==> config.mk <==
export PLATFORM = ihp-sg13g2
export DESIGN_NAME = led_sequencer_flat
export DESIGN_NICKNAME = d
export VERILOG_FILES = /design/src/rtl/led_sequencer_if.sv /design/src/rtl/led_sequencer.sv /design/src/flat_wrapper.sv
export SDC_FILE = /design/constraint.sdc
export NUM_CORES = 1
export LEC_CHECK = 0
export BUFFER_PORTS_ARGS = -buffer_cell sg13g2_buf_2
export CORE_ASPECT_RATIO = 1.4
export CORE_UTILIZATION = 40
export CTS_BUF_LIST = sg13g2_buf_2
export CTS_CLUSTER_SIZE = 8
export DETAILED_ROUTE_END_ITERATION = 8
export GPL_TIMING_DRIVEN = 1
export PLACE_DENSITY_LB_ADDON = 0.15
export SLEW_MARGIN = 15
export SYNTH_ARGS = -nofsm -noshare
export SYNTH_HDL_FRONTEND = slang
export SYNTH_SLANG_ARGS = --single-unit
==> constraint.sdc <==
create_clock -name clk -period 4.3 [get_ports clk]
set_input_delay 0.86 -clock clk [delete_from_list [all_inputs] [get_ports clk]]
set_output_delay 0.86 -clock clk [all_outputs]
set_load 0.05 [all_outputs]
==> src/rtl/led_sequencer_if.sv <==
// led_sequencer_if -- Avalon-MM slave bus for the LED sequencer.
//   address   : word address (4 bits)
//   read      : read strobe; readdata is valid in the same cycle
//   readdata  : 32-bit read data
//   write     : write strobe
//   writedata : 32-bit write data
interface led_sequencer_if;
   logic [3:0]  address;
   logic        read;
   logic [31:0] readdata;
   logic        write;
   logic [31:0] writedata;

   modport master (output address, read, write, writedata, input readdata);
   modport slave  (input address, read, write, writedata, output readdata);
endinterface

==> src/rtl/led_sequencer.sv <==
// led_sequencer -- plays up to eight 8-bit LED patterns, each held for
// PERIOD+1 cycles, either once or looping. Controlled through a small
// Avalon-MM register file.
//   clk     : clock, rising edge
//   reset_n : asynchronous active-low reset
//   bus     : Avalon-MM slave (led_sequencer_if.slave), zero wait states
//   led     : LED drive, IDLEPAT when idle, PAT[STEP] while playing
// Register map (word addresses):
//   0 CTRL    bit0 RUN, bit1 LOOP, bits[6:4] LAST
//   1 STATUS  bit0 BUSY, bit1 DONE (W1C), bits[6:4] STEP
//   2 PERIOD  bits[PERIOD_W-1:0]
//   3 IDLEPAT bits[7:0]
//   8..15     PAT[0..7] bits[7:0]
module led_sequencer #(
   parameter int PERIOD_W = 24
) (
   input  logic              clk,
   input  logic              reset_n,
   led_sequencer_if.slave    bus,
   output logic [7:0]        led
);

   typedef enum logic {IDLE, PLAY} state_t;

   state_t                r_state;
   logic                  r_loop;
   logic [2:0]            r_last;
   logic                  r_done;
   logic [2:0]            r_step;
   logic [PERIOD_W-1:0]   r_period;
   logic [PERIOD_W-1:0]   r_cnt;
   logic [7:0]            r_idlepat;
   logic [7:0][7:0]       r_pat;

   logic                  w_busy;
   logic                  w_adv;
   logic                  w_term;
   logic [31:0]           w_rdata;
   logic                  w_unused;

   assign w_busy = (r_state == PLAY);
   // Step advance happens on the cycle the counter has run down to zero.
   assign w_adv  = w_busy && (r_cnt == '0);
   // Terminal advance: last step done and not looping -> DONE is set.
   assign w_term = w_adv && (r_step >= r_last) && !r_loop;

   // RUN is not stored separately: it is 1 exactly while playing.
   always_ff @(posedge clk or negedge reset_n) begin
      if (!reset_n) begin
         r_state   <= IDLE;
         r_loop    <= 1'b0;
         r_last    <= '0;
         r_done    <= 1'b0;
         r_step    <= '0;
         r_period  <= '0;
         r_cnt     <= '0;
         r_idlepat <= '0;
         r_pat     <= '0;
      end else begin
         if (w_busy) begin
            if (w_adv) begin
               if (r_step >= r_last) begin
                  if (r_loop) begin
                     r_step <= '0;
                     r_cnt  <= r_period;
                  end else begin
                     r_state <= IDLE;
                     r_done  <= 1'b1;
                  end
               end else begin
                  r_step <= r_step + 3'd1;
                  r_cnt  <= r_period;
               end
            end else begin
               r_cnt <= r_cnt - 1'b1;
            end
         end

         // Bus writes come after the sequencing logic so a CTRL write
         // overrides any advance in the same cycle.
         if (bus.write) begin
            if (bus.address[3]) begin
               r_pat[bus.address[2:0]] <= bus.writedata[7:0];
            end else begin
               unique case (bus.address[2:0])
                  3'd0: begin
                     r_loop <= bus.writedata[1];
                     r_last <= bus.writedata[6:4];
                     if (bus.writedata[0]) begin
                        r_state <= PLAY;
                        r_step  <= '0;
                        r_cnt   <= r_period;
                        r_done  <= 1'b0;
                     end else if (w_busy) begin
                        // Stop: no DONE, STEP frozen where it was.
                        r_state <= IDLE;
                        r_step  <= r_step;
                        r_done  <= r_done;
                     end
                  end
                  3'd1: if (bus.writedata[1] && !w_term) r_done <= 1'b0;
                  3'd2: r_period  <= bus.writedata[PERIOD_W-1:0];
                  3'd3: r_idlepat <= bus.writedata[7:0];
                  default: ;
               endcase
            end
         end
      end
   end

   assign led = w_busy ? r_pat[r_step] : r_idlepat;

   always_comb begin
      w_rdata = '0;
      if (bus.address[3]) begin
         w_rdata[7:0] = r_pat[bus.address[2:0]];
      end else begin
         unique case (bus.address[2:0])
            3'd0:    w_rdata = {25'd0, r_last, 2'b00, r_loop, w_busy};
            3'd1:    w_rdata = {25'd0, r_step, 2'b00, r_done, w_busy};
            3'd2:    w_rdata = 32'(r_period);
            3'd3:    w_rdata = {24'd0, r_idlepat};
            default: w_rdata = '0;
         endcase
      end
   end

   assign bus.readdata = bus.read ? w_rdata : 32'd0;

   assign w_unused = &{1'b0, bus.writedata};

endmodule

==> src/flat_wrapper.sv <==
// flat-port wrapper written by rule: the top's interface ports become plain ports
module led_sequencer_flat 
#(
   parameter int PERIOD_W = 24
)
  (clk, reset_n, led, bus_address, bus_read, bus_write, bus_writedata, bus_readdata);
  led_sequencer_if bus_i ();
  input  logic clk;
  input  logic reset_n;
  output logic [7:0] led;
  input wire logic [$bits(bus_i.address)-1:0] bus_address;
  input wire logic [$bits(bus_i.read)-1:0] bus_read;
  input wire logic [$bits(bus_i.write)-1:0] bus_write;
  input wire logic [$bits(bus_i.writedata)-1:0] bus_writedata;
  output wire logic [$bits(bus_i.readdata)-1:0] bus_readdata;
  assign bus_i.address = bus_address;
  assign bus_i.read = bus_read;
  assign bus_i.write = bus_write;
  assign bus_i.writedata = bus_writedata;
  assign bus_readdata = bus_i.readdata;
  led_sequencer #(.PERIOD_W(PERIOD_W)) u_core (.clk(clk), .reset_n(reset_n), .bus(bus_i), .led(led));
endmodule
==> ihp-sg13g2_excerpts/config.mk <==
# From ihp-sg13g2/config.mk (excerpt)
# The design's config.mk overrides what is set with ?=.
export DONT_USE_CELLS += \
sg13g2_lgcp_1 \
sg13g2_sighold \
sg13g2_slgcp_1 \
sg13g2_dfrbp_2
export IO_PLACER_V ?= Metal2
export IO_PLACER_H ?= Metal3
export MIN_ROUTING_LAYER    ?= Metal2
export MAX_ROUTING_LAYER    ?= Metal5
==> ihp-sg13g2_excerpts/tech.lef <==
# From ihp-sg13g2/lef/sg13g2_tech.lef (excerpt)
LAYER Metal1
  TYPE ROUTING ;
  DIRECTION HORIZONTAL ;
  PITCH 0.42 ;
  WIDTH 0.16 ;
END Metal1
LAYER Metal2
  TYPE ROUTING ;
  DIRECTION VERTICAL ;
  PITCH 0.48 ;
  WIDTH 0.20 ;
END Metal2
LAYER Metal3
  TYPE ROUTING ;
  DIRECTION HORIZONTAL ;
  PITCH 0.42 ;
  WIDTH 0.20 ;
END Metal3
LAYER Metal4
  TYPE ROUTING ;
  DIRECTION VERTICAL ;
  PITCH 0.48 ;
  WIDTH 0.20 ;
END Metal4
LAYER Metal5
  TYPE ROUTING ;
  DIRECTION HORIZONTAL ;
  PITCH 0.42 ;
  WIDTH 0.20 ;
END Metal5
# From ihp-sg13g2/lef/sg13g2_stdcell.lef (excerpt)
SITE CoreSite
  CLASS CORE ;
  SIZE 0.48 BY 3.78 ;
END CoreSite
==> ihp-sg13g2_excerpts/setRC.tcl <==
# From ihp-sg13g2/setRC.tcl (excerpt)
# kohm/um and pF/um, for estimates until the routed wires are extracted.
set_layer_rc -layer Metal2 -resistance 2.53519E-03 -capacitance 1.69121E-04
set_layer_rc -layer Metal3 -resistance 1.54329E-03 -capacitance 1.82832E-04
set_layer_rc -layer Metal4 -resistance 6.31424E-04 -capacitance 1.66454E-04
set_layer_rc -layer Metal5 -resistance 6.84051E-04 -capacitance 8.57431E-05
set_wire_rc -signal -resistance 2.07259E-03 -capacitance 1.73072E-04
set_wire_rc -clock -resistance 2.48603E-03 -capacitance 1.44812E-04
==> ihp-sg13g2_excerpts/cells.lib <==
/* An excerpt, not the whole library; the values are those that the flow read. It holds, for a
   selection of cell families, the type with the most total area after synthesis of run 1. It also
   covers part of the worst setup path after layout of run 1. Delay tables are given for some arcs
   of that path. Where several tables fit an arc's edges, the slowest sets its delay; tables that
   set no delay on this path are left out. Further tables are examples, with their first few index
   points only. Everything else is left out. */
/* ihp-sg13g2/lib/sg13g2_stdcell_typ_1p20V_25C.lib */
library (sg13g2_stdcell_typ_1p20V_25C) {
  delay_model : table_lookup;
  capacitive_load_unit (1,pf);
  leakage_power_unit : "1pW";
  time_unit : "1ns";
  voltage_unit : "1V";
  nom_temperature : 25;
  nom_voltage : 1.2;
  operating_conditions (sg13g2_stdcell_typ_1p20V_25C) {
    process : 1;
    temperature : 25;
    voltage : 1.2;
  }
  lu_table_template (TIMING_DELAY_7x7ds1) {
    variable_1 : input_net_transition;
    variable_2 : total_output_net_capacitance;
  }
  power_lut_template (passive_POWER_7x1ds1) {
    variable_1 : input_transition_time;
  }
  cell (sg13g2_a22oi_1) {
    area : 10.8486;
    pin (Y) {
      direction : "output";
      function : "!((A1*A2)+(B1*B2))";
      timing () {
        related_pin : "B1";
        timing_sense : negative_unate;
        timing_type : combinational;
        when : "(A1 * !A2)";
        cell_rise (TIMING_DELAY_7x7ds1) {
          index_1 ("0.0186, 0.0966, 0.174, 0.3294, 0.6408, 1.263, 2.5074");
          index_2 ("0.001, 0.0234, 0.039, 0.0648, 0.108, 0.18, 0.3");
          values ( \
            "0.0570122, 0.189285, 0.279486, 0.428416, 0.677611, 1.09264, 1.78424", \
            "0.0875936, 0.225227, 0.315707, 0.46484, 0.714441, 1.12967, 1.82213", \
            "0.108453, 0.259634, 0.350844, 0.499918, 0.749359, 1.16515, 1.85599", \
            "0.1374, 0.321113, 0.41991, 0.572738, 0.822456, 1.23777, 1.92887", \
            "0.176961, 0.416226, 0.535882, 0.70812, 0.969771, 1.38781, 2.07851", \
            "0.227735, 0.547114, 0.701041, 0.916426, 1.22169, 1.67299, 2.37297", \
            "0.292571, 0.718108, 0.926576, 1.20906, 1.60081, 2.14383, 2.92616" \
          );
        }
      }
    }
    pin (A1) {
      direction : "input";
      capacitance : 0.00310361;
    }
    pin (A2) {
      direction : "input";
      capacitance : 0.00309569;
    }
    pin (B1) {
      direction : "input";
      capacitance : 0.00303787;
    }
    pin (B2) {
      direction : "input";
      capacitance : 0.00301539;
    }
  }
  cell (sg13g2_buf_1) {
    area : 7.2576;
    cell_leakage_power : 110.317;
    pin (X) {
      direction : "output";
      function : "A";
    }
    pin (A) {
      direction : "input";
      capacitance : 0.00226339;
    }
  }
  cell (sg13g2_buf_2) {
    area : 9.072;
    pin (X) {
      direction : "output";
      function : "A";
      timing () {
        related_pin : "A";
        timing_sense : positive_unate;
        timing_type : combinational;
        cell_fall (TIMING_DELAY_7x7ds1) {
          index_1 ("0.0186, 0.0966, 0.174, 0.3294, 0.6408, 1.263, 2.5074");
          index_2 ("0.001, 0.0468, 0.078, 0.1296, 0.216, 0.36, 0.6");
          values ( \
            "0.0610477, 0.122568, 0.157706, 0.215185, 0.311077, 0.470558, 0.736255", \
            "0.0973287, 0.160149, 0.195372, 0.252816, 0.348678, 0.508213, 0.773823", \
            "0.121182, 0.185907, 0.221283, 0.278717, 0.374545, 0.533945, 0.799671", \
            "0.154834, 0.224317, 0.259635, 0.317004, 0.4127, 0.572011, 0.837483", \
            "0.200369, 0.278554, 0.314848, 0.371552, 0.466412, 0.625818, 0.890958", \
            "0.25536, 0.348347, 0.386094, 0.442896, 0.537948, 0.696205, 0.961124", \
            "0.323575, 0.436744, 0.478766, 0.539276, 0.635419, 0.794093, 1.05872" \
          );
        }
      }
    }
    pin (A) {
      direction : "input";
      capacitance : 0.00261926;
    }
  }
  cell (sg13g2_dfrbpq_1) {
    area : 48.9888;
    cell_leakage_power : 510.516;
    pin (Q) {
      direction : "output";
      function : "IQ";
    }
    pin (CLK) {
      direction : "input";
      capacitance : 0.00276968;
      internal_power () {
        rise_power (passive_POWER_7x1ds1) {
          index_1 ("0.0186, 0.0966");
          values ( \
            "0.0110468, 0.0106605" \
          );
        }
      }
    }
    pin (D) {
      direction : "input";
      capacitance : 0.00141962;
    }
    pin (RESET_B) {
      direction : "input";
      capacitance : 0.00508666;
    }
    ff (IQ,IQN) {
      clear : "RESET_B'";
      clocked_on : "CLK";
      next_state : "D";
    }
  }
  cell (sg13g2_mux2_1) {
    area : 18.144;
    cell_leakage_power : 246.339;
    pin (X) {
      direction : "output";
      function : "(!S*A0)+(S*A1)";
    }
    pin (A0) {
      direction : "input";
      capacitance : 0.00278055;
    }
    pin (A1) {
      direction : "input";
      capacitance : 0.00288461;
    }
    pin (S) {
      direction : "input";
      capacitance : 0.00505031;
    }
  }
}
# ---- Cells and area after synthesis of run 1, for the excerpt's cell types
# cell_type n total_area_um2
set synth_cell_usage {}
lappend synth_cell_usage {dfrbpq_1 129 6319.6}
lappend synth_cell_usage {mux2_1 116 2104.7}
lappend synth_cell_usage {buf_1 59 428.2}
lappend synth_cell_usage {a22oi_1 24 260.4}
lappend synth_cell_usage {buf_2 10 90.7}
lappend synth_cell_usage {{types not in the excerpt (29)} 337 3989.9}
lappend synth_cell_usage {{all cells} 675 13193.4}

# ---- Slew, load and delay along the final worst setup path of run 1
# Loads are pin plus wire capacitance. Wire resistance can move a delay away from a plain table lookup.
dict set report layout_path_start {
  path_type {input to output}
  port_arrival_ns 0.8600
}
# cell_type pins edges wire_delay_in_ns in_slew_ns load_cap_pF cell_delay_ns
set layout_path_arcs {}
lappend layout_path_arcs {buf_2 {A -> X} {rise -> rise} 0.0001 0.0002 0.0386 0.1042}
lappend layout_path_arcs {buf_1 {A -> X} {rise -> rise} 0.0004 0.0870 0.0723 0.2798}
lappend layout_path_arcs {buf_1 {A -> X} {rise -> rise} 0.0027 0.2979 0.0715 0.3289}
lappend layout_path_arcs {mux4_1 {S0 -> X} {rise -> fall} 0.0021 0.2949 0.0073 0.3113}
lappend layout_path_arcs {mux2_1 {A1 -> X} {fall -> fall} 0.0001 0.0544 0.0099 0.1415}
lappend layout_path_arcs {a22oi_1 {B1 -> Y} {fall -> rise} 0.0002 0.0539 0.0040 0.0887}
lappend layout_path_arcs {nor2_1 {B -> Y} {rise -> fall} 0.0000 0.0809 0.0100 0.0676}
lappend layout_path_arcs {buf_2 {A -> X} {fall -> fall} 0.0002 0.0740 0.0535 0.1563}
dict set report layout_path_end {
  arrival_ns 2.3449
  required_time_ns 3.4400
  setup_slack_ns 1.0951
}

==> out/qor.yml, run 1 <==
clock_network:
  cts_setup_buffers: 0
  cts_sinks: 129
  htree_levels: 5
  cts_tree: "done"
  clock-root-buffer: "buf_2"
  clock_latency_ns: 0.43
  clockBufferDepth: 3
  clk_pin_slew_ns: 0.05
  tritoncts.num_buffers: 49
  holdBufCountCts: 0
  ctsResizeCount: 0
timing:
  rsz0062_at_grt: "false"
  finalSetupTns_ns: 0
  finalMaxSlewViolations: 0
  min_period_ns: 3.20
  setup_violations: 0
  slew_headroom_pct: 60.9
  tightest_slew_ns: 0.980
  hold-worst-slack_ns: 0.309
  finClkSkew_ns: 0.0187
  drv_fanout: 1
  finalCritPeriodShare_pct: 74.5
  hold_violations: 0
  max_freq_mhz: 312
global_route:
  grtUsagemetal4_pct: 0.0480
  grt_overflow_total: 0
  use_metal2_pct: 22.8
  grt_pass1_vias: 5908
  antenna_found_initial: 0
  busiest_layer: "Metal2"
  grt_usage_pct: 8.37
  grt.metal3_usage_pct: 12.0
  grt_pass1_wl_mm: 44.0
  grt_max_degree: 17
setup_path:
  cp_max_fo: 8
  crit_slowest_cell: "buf_1"
  cp_num_buf_inv: 4
  cp.required_ns: 3.44
  worstSetupEndpointType: "output pin"
  path_delay_family: "buffers and inverters"
  critPathLaunchType: "input pin"
  cpPeakStageDelay_ns: 0.33
  critical_path.cell_chain: "buf_2 > buf_1 > buf_1 > mux4_1 > mux2_1 > a22oi_1 > nor2_1 > buf_2"
  arrival_ns: 2.34
  crit_type: "input pin to output pin"
power_and_ir_drop:
  power.leakage_nw: 1200
  power_frac_comb_pct: 19.5
  vdd_drop_max_mv: 2.73
  p_seq_share_pct: 64.6
  swShare_pct: 24.4
  power_switching_uw: 818
  p_per_area_nw_per_um2: 236
  p_clk_share_pct: 15.9
  p_int_mw: 2.53
route:
  drc: 0
  final_antenna_net_count: 0
  via_per_inst: 7.13
  num_vias: 5658
  drtPass1Iterations: 4
  wl_per_cell_um: 36.8
  routed_wl_mm: 29.3
  drtIter0Drc: 338
layout:
  n_fill_cell: 1950
  final_nets: 835
  antenna_cells: 0
  area_delta_synth_final_pct: 7.76
  drive_gt1_share_pct: 15.0
die:
  core_area_sq_um: 32400
  die_area_sq_um: 47100
  dieWidth_um: 188
  start_util_pct: 40.7
  fp.dieH_um: 250
  fp-row-count: 56
  ioPinCount: 80
  tap_cells: 0
yosys:
  synth_cell_types: 34
  synthFlopType: "dfrbpq_1"
  synth.cell_area_sq_um: 13200
  synth-seq-cells: 129
  yosysWarnings: 1
  avgSynthCellArea_sq_um: 19.5
  yosysSeqAreaShare_pct: 47.9
  synthCells: 675
outcome:
  violations: "max-fanout violations"
  status: "finished, violations left"
min_path:
  worstHoldPathType: "flip-flop to flip-flop"
run:
  maxCapViolCount: 0
placement:
  routabilityCongestion: 0.499
  io_buffers: 63
  dp_hpwl_mm: 21.9
## synth_stat cells, types with 2 or more instances
| library cell | n | area [sq um] |
|---|---|---|
| mux2_1 | 116 | 2100 |
| nor3_1 | 17 | 154 |
| buf_2 | 10 | 90.7 |
| dfrbpq_1 | 129 | 6320 |
| a22oi_1 | 24 | 260 |
| buf_1 | 59 | 428 |
| and4_1 | 3 | 43.5 |
| and3_1 | 2 | 25.4 |
| inv_1 | 18 | 98.0 |
| nor3_2 | 4 | 65.3 |
| nor4_1 | 2 | 21.8 |
| nand2b_1 | 8 | 72.6 |
| a21oi_1 | 35 | 318 |
| a21o_1 | 8 | 102 |
| a221oi_1 | 5 | 72.6 |
| xnor2_1 | 3 | 43.5 |
| or2_1 | 3 | 27.2 |
| mux4_1 | 32 | 1220 |
| or4_1 | 4 | 58.1 |
| nand3_1 | 18 | 163 |
| nor2b_1 | 8 | 72.6 |
| and2_1 | 32 | 290 |
| nor2_1 | 50 | 363 |
| nand4_1 | 9 | 98.0 |
| nand2_1 | 30 | 218 |
| o21ai_1 | 38 | 345 |
## power groups by stage
stage | Clock (mW) | Combinational [mW] | Sequential, mW
floorplan | 0 | 0.512 | 2.11
global placement | 0 | 0.641 | 2.18
detailed placement | 0 | 0.649 | 2.19
CTS | 0.534 | 0.654 | 2.17
global route | 0.594 | 0.710 | 2.19
finish | 0.531 | 0.654 | 2.17
## sequential cells by signal, indices dropped and copies added, names as in the netlist, 3 cells and up
| name | flops |
|---|---|
| u_core.r_step | 3 |
| u_core.r_pat | 64 |
| u_core.r_cnt | 24 |
| u_core.r_idlepat | 8 |
| u_core.r_last | 3 |
| u_core.r_period | 24 |
## worst min-delay path, stage by stage, from the launching register on
cell and delay, ns:
dfrbpq_1 0.20, nand2_1 0.04, o21ai_1 0.04
## per-stage QoR
step                      setup slack, ns  util [%]  cell area, sq um  total power, mW  instances
final                                1.10      43.9             14200             3.35        794
after CTS                            1.11      43.9             14200             3.35        794
after detailed placement             1.11      42.5             13800             2.84        744
after global placement               1.12      42.5             13800             2.82        744
after floorplan                      1.34         -             13200             2.62        682
after global routing                 1.01      43.9             14200             3.50        794
## cell type report
type                    instances  area [sq um]  area share (%)
clock buffers                  49           445            3.13
clock inverters                 1          5.44          0.0383
inverters                      18          98.0           0.689
multi-input cells             456          6210            43.7
flip-flops and latches        129          6320            44.4
tie cells                       8          58.1           0.408
repair buffers                133          1080            7.59
## layer usage
layer   wire length [um]  up-vias
Metal1                 -     2784
Metal2             16300     2722
Metal3             11900      152
Metal4              1050        0
Metal5                 0        -
## placed cells by master (no fill, tap or decap), types with 2 or more instances in the layout
master	netlist	final
and3_1	2	2
nand4_1	9	9
and4_1	3	3
nor4_1	2	2
nor2_1	50	50
xnor2_1	3	3
nand2b_1	8	8
a221oi_1	5	5
and2_1	32	32
tielo	1	8
nor3_1	17	17
nor3_2	4	4
mux4_1	32	32
inv_1	18	19
or2_1	3	3
mux2_1	116	116
a22oi_1	24	24
or4_1	4	4
a21o_1	8	8
nand3_1	18	18
nor2b_1	8	8
a21oi_1	35	35
nand2_1	30	30
buf_2	10	112
buf_1	59	70
dfrbpq_1	129	129
o21ai_1	38	38
## cell families after synthesis
logic type             count (synthesis)  share of synthesized area, %
AND/OR/NAND/NOR                      195                          13.2
multiplexers                         148                          25.2
flip-flops                           129                          47.9
AO/OA/AOI/OAI                        110                          8.31
buffers and inverters                 89                          4.96
XOR/XNOR                               3                         0.330
other                                  1                        0.0550
## path summary, 6_finish.rpt
kind	from	end	slack (ns)	cells after the start
min	u_core.r_period[13]$_DFFE_PN0P_	u_core.r_cnt[13]$_DFF_PN0_	0.31	2
max in group asynchronous	reset_n	u_core.r_pat[9]$_DFFE_PN0P_	2.69	5
min reg2reg	u_core.r_period[13]$_DFFE_PN0P_	u_core.r_cnt[13]$_DFF_PN0_	0.31	2
max	bus_address[0]	bus_readdata[0]	1.10	8
min in group asynchronous	reset_n	u_core.r_pat[39]$_DFFE_PN0P_	0.64	1
max reg2reg	u_core.r_step[0]$_DFFE_PN0P_	u_core.r_step[2]$_DFFE_PN0P_	2.13	8
No activity file was read; power rests on OpenSTA's default activity.
==> run 2, diff against run 1 <==
Settings changed: ABC_AREA from default to 1.
Clock period 4.3 ns to 2.96 ns, I/O delays scaled along.
==> run 2 against run 1 <==
The run still ends with max-fanout violations unresolved. Sequential share of layout area fell by 1.3 points. Clock skew is 0.0021 ns lower. Register-to-register slack got worse by 1.1 ns. Global-route usage increased by 1.1 points. Clock power increased by 46%. Count of clock-buffer cells in the layout stayed put. Core utilization up 1.1 points. First-iteration DRC count up 62%. Critical path type unchanged. Highest routed layer is now Metal5.
==> out/qor.yml, run 2 <==
global_route:
  grt_pass1_wl_mm: 50.5  # was 44.0 mm
  grt_overflow_total: 0  # unchanged
  grt_usage_pct: 9.48  # was 8.37%
  grt_pass1_vias: 7104  # was 5908
  grt_max_degree: 17  # unchanged
  antenna_found_initial: 0  # unchanged
route:
  num_vias: 7409  # was 5658
  drc: 0  # unchanged
  drtIter0Drc: 546  # was 338
  routed_wl_mm: 33.2  # was 29.3 mm
  drtPass1Iterations: 5  # was 4
  metal4_length_mm: 1.83  # was 1.05 mm
  via_per_inst: 6.56  # was 7.13
  dr_wl_metal3_mm: 12.6  # was 11.9 mm
  wl_metal2_mm: 18.7  # was 16.3 mm
  final_antenna_net_count: 0  # unchanged
  wl_per_cell_um: 29.4  # was 36.8 um
setup_path:
  crit_type: "input pin to output pin"  # unchanged
  cp.required_ns: 2.37  # was 3.44 ns
  worstSetupEndpointType: "output pin"  # unchanged
  critPathLaunchType: "input pin"  # unchanged
  arrival_ns: 2.04  # was 2.34 ns
  cp_max_fo: 6  # was 8
yosys:
  synth-seq-cells: 129  # unchanged
  synthFlopType: "dfrbpq_1"  # unchanged
  synth.top_cell.area_share_pct: 47.4  # was 47.9%
  synthTopCellsByCount: "182 x nand2_1, 139 x o21ai_1, 129 x dfrbpq_1"  # was 129 x dfrbpq_1, 116 x mux2_1, 59 x buf_1
  synth.cell_area_sq_um: 13300  # was 13200 sq um
  yosysWarnings: 1  # unchanged
  yosysMostFrequentCell: "nand2_1"  # was dfrbpq_1
  synth_cell_types: 33  # was 34
  synthCells: 961  # was 675
  synth_top_area_cell: "dfrbpq_1"  # unchanged
  avgSynthCellArea_sq_um: 13.9  # was 19.5 sq um
  synthTopCellsByArea: "dfrbpq_1 47%, nand2_1 9.9%, o21ai_1 9.4%"  # was dfrbpq_1 48%, mux2_1 16%, mux4_1 9.2%
  yosysSeqAreaShare_pct: 47.4  # was 47.9%
min_path:
  worstHoldPathType: "flip-flop to flip-flop"  # unchanged
layout:
  n_fill_cell: 2094  # was 1950
  design_area_sq_um: 14700  # was 14200 sq um
  final_cell_mix: "182 x nand2_1, 139 x o21ai_1, 129 x dfrbpq_1"  # was 129 x dfrbpq_1, 116 x mux2_1, 112 x buf_2
  layout_commonest_cell: "nand2_1"  # was dfrbpq_1
  area_delta_synth_final_pct: 9.80  # was 7.76%
  largest_register_ffs: 64  # unchanged
  antenna_cells: 0  # unchanged
  drive_gt1_share_pct: 11.7  # was 15.0%
  top_regs: "u_core.r_pat: 64 flops, u_core.r_cnt: 24 flops, u_core.r_period: 24 flops"  # unchanged
  regMostFlops: "u_core.r_pat"  # unchanged
  final_nets: 1171  # was 835
die:
  dieWidth_um: 189  # was 188 um
  start_util_pct: 40.9  # was 40.7%
  die_area_sq_um: 47600  # was 47100 sq um
  core_area_sq_um: 32600  # was 32400 sq um
  fp.dieH_um: 251  # was 250 um
  tap_cells: 0  # unchanged
  ioPinCount: 80  # unchanged
  fp-row-count: 56  # unchanged
placement:
  post-place-ws_ns: 0.364  # was 1.11 ns
  io_buffers: 63  # unchanged
  dp_hpwl_mm: 26.2  # was 21.9 mm
  routabilityCongestion: 0.483  # was 0.499
  post_dp_cell_area_sq_um: 14200  # was 13800 sq um
power_and_ir_drop:
  power.leakage_nw: 1160  # was 1200 nW
  power_mw: 5.10  # was 3.35 mW
  vdd_drop_max_mv: 3.97  # was 2.73 mV
  p_per_area_nw_per_um2: 348  # was 236 nW/um^2
timing:
  min_period_ns: 2.63
  tightest_slew_ns: 0.398  # was 0.980 ns
  finClkSkew_ns: 0.0166  # was 0.0187 ns
  slew_headroom_pct: 84.1  # was 60.9%
  hold_violations: 0  # unchanged
  drv_fanout: 1  # unchanged
  finalMaxSlewViolations: 0  # unchanged
  hold-worst-slack_ns: 0.295  # was 0.309 ns
  finalSetupTns_ns: 0  # unchanged
  finalCritPeriodShare_pct: 89.0
  setup_violations: 0  # unchanged
  rsz0062_at_grt: "false"  # unchanged
  setup_slack_ns: 0.326  # was 1.10 ns
  max_freq_mhz: 380
clock_network:
  htree_levels: 5  # unchanged
  cts_setup_buffers: 0  # unchanged
  clock_latency_ns: 0.44  # was 0.43 ns
  tritoncts.num_buffers: 49  # unchanged
  cts_tree: "done"  # unchanged
  clock-root-buffer: "buf_2"  # unchanged
  holdBufCountCts: 0  # unchanged
  clockBufferDepth: 3  # unchanged
  clk_pin_slew_ns: 0.05  # about the same
  cts_sinks: 129  # unchanged
  ctsResizeCount: 0  # unchanged
outcome:
  status: "finished, violations left"  # unchanged
  violations: "max-fanout violations"  # unchanged
run:
  maxCapViolCount: 0  # unchanged
## run 2: path summary, 6_finish.rpt
path                                                   to                         start  slack (ns)  cells after the start
setup / recovery                          bus_readdata[7]                bus_address[1]        0.33                     10
hold / removal               u_core.r_pat[40]$_DFFE_PN0P_  u_core.r_pat[40]$_DFFE_PN0P_        0.30                      2
setup reg to reg               u_core.r_cnt[23]$_DFF_PN0_  u_core.r_step[0]$_DFFE_PN0P_        1.00                     10
hold reg to reg              u_core.r_pat[40]$_DFFE_PN0P_  u_core.r_pat[40]$_DFFE_PN0P_        0.30                      2
max in group asynchronous  u_core.r_period[4]$_DFFE_PN0P_                       reset_n        1.79                      4
min in group asynchronous    u_core.r_pat[41]$_DFFE_PN0P_                       reset_n        0.40                      1
## run 2: area by class of cell
class	count	area, sq um	share of cell area (%)
Multi-Input combinational cell	679	5940	40.6
Tie cell	8	58.1	0.396
Timing Repair Buffer	175	1390	9.46
Clock buffer	49	445	3.03
Clock inverter	1	5.44	0.0371
Sequential cell	129	6320	43.1
Inverter	89	497	3.39
## run 2: logic make-up after synthesis
kind of cell           Yosys count  synth area share, %
other                            1               0.0544
XOR/XNOR                         7                0.761
AND/OR/NAND/NOR                378                 22.6
flip-flops                     129                 47.4
AO/OA/AOI/OAI                  294                 21.1
buffers and inverters          152                 8.06
## run 2: where the power goes
| part | internal, mW | total, mW | switching [mW] |
|---|---|---|---|
| registers | 2.91 | 3.17 | 0.255 |
| logic | 0.432 | 1.16 | 0.732 |
| clock network | 0.326 | 0.774 | 0.447 |
| total | 3.67 | 5.10 | 1.43 |
## run 2: stage by stage
stage                     utilization, %  instances
after global routing                44.9       1130
after global placement              43.6       1080
after floorplan                        -        968
final                               44.9       1130
after CTS                           44.9       1130
after detailed placement            43.6       1080
## run 2: routing by layer
| layer | vias up | part of all wire (%) | GRT usage, % |
|---|---|---|---|
| Metal5 | - | 0.081 | 0 |
| Metal4 | 7 | 5.5 | 0.351 |
| Metal1 | 3662 | - | - |
| Metal2 | 3479 | 56 | 26.5 |
| Metal3 | 261 | 38 | 12.7 |
## run 2: critical path, cell delays in order
cell,delay [ns]
buf_2,0.07
inv_1,0.04
nor2_1,0.09
inv_1,0.06
nor2_1,0.22
buf_1,0.19
buf_1,0.17
a221oi_1,0.10
a221oi_1,0.29
buf_2,0.23
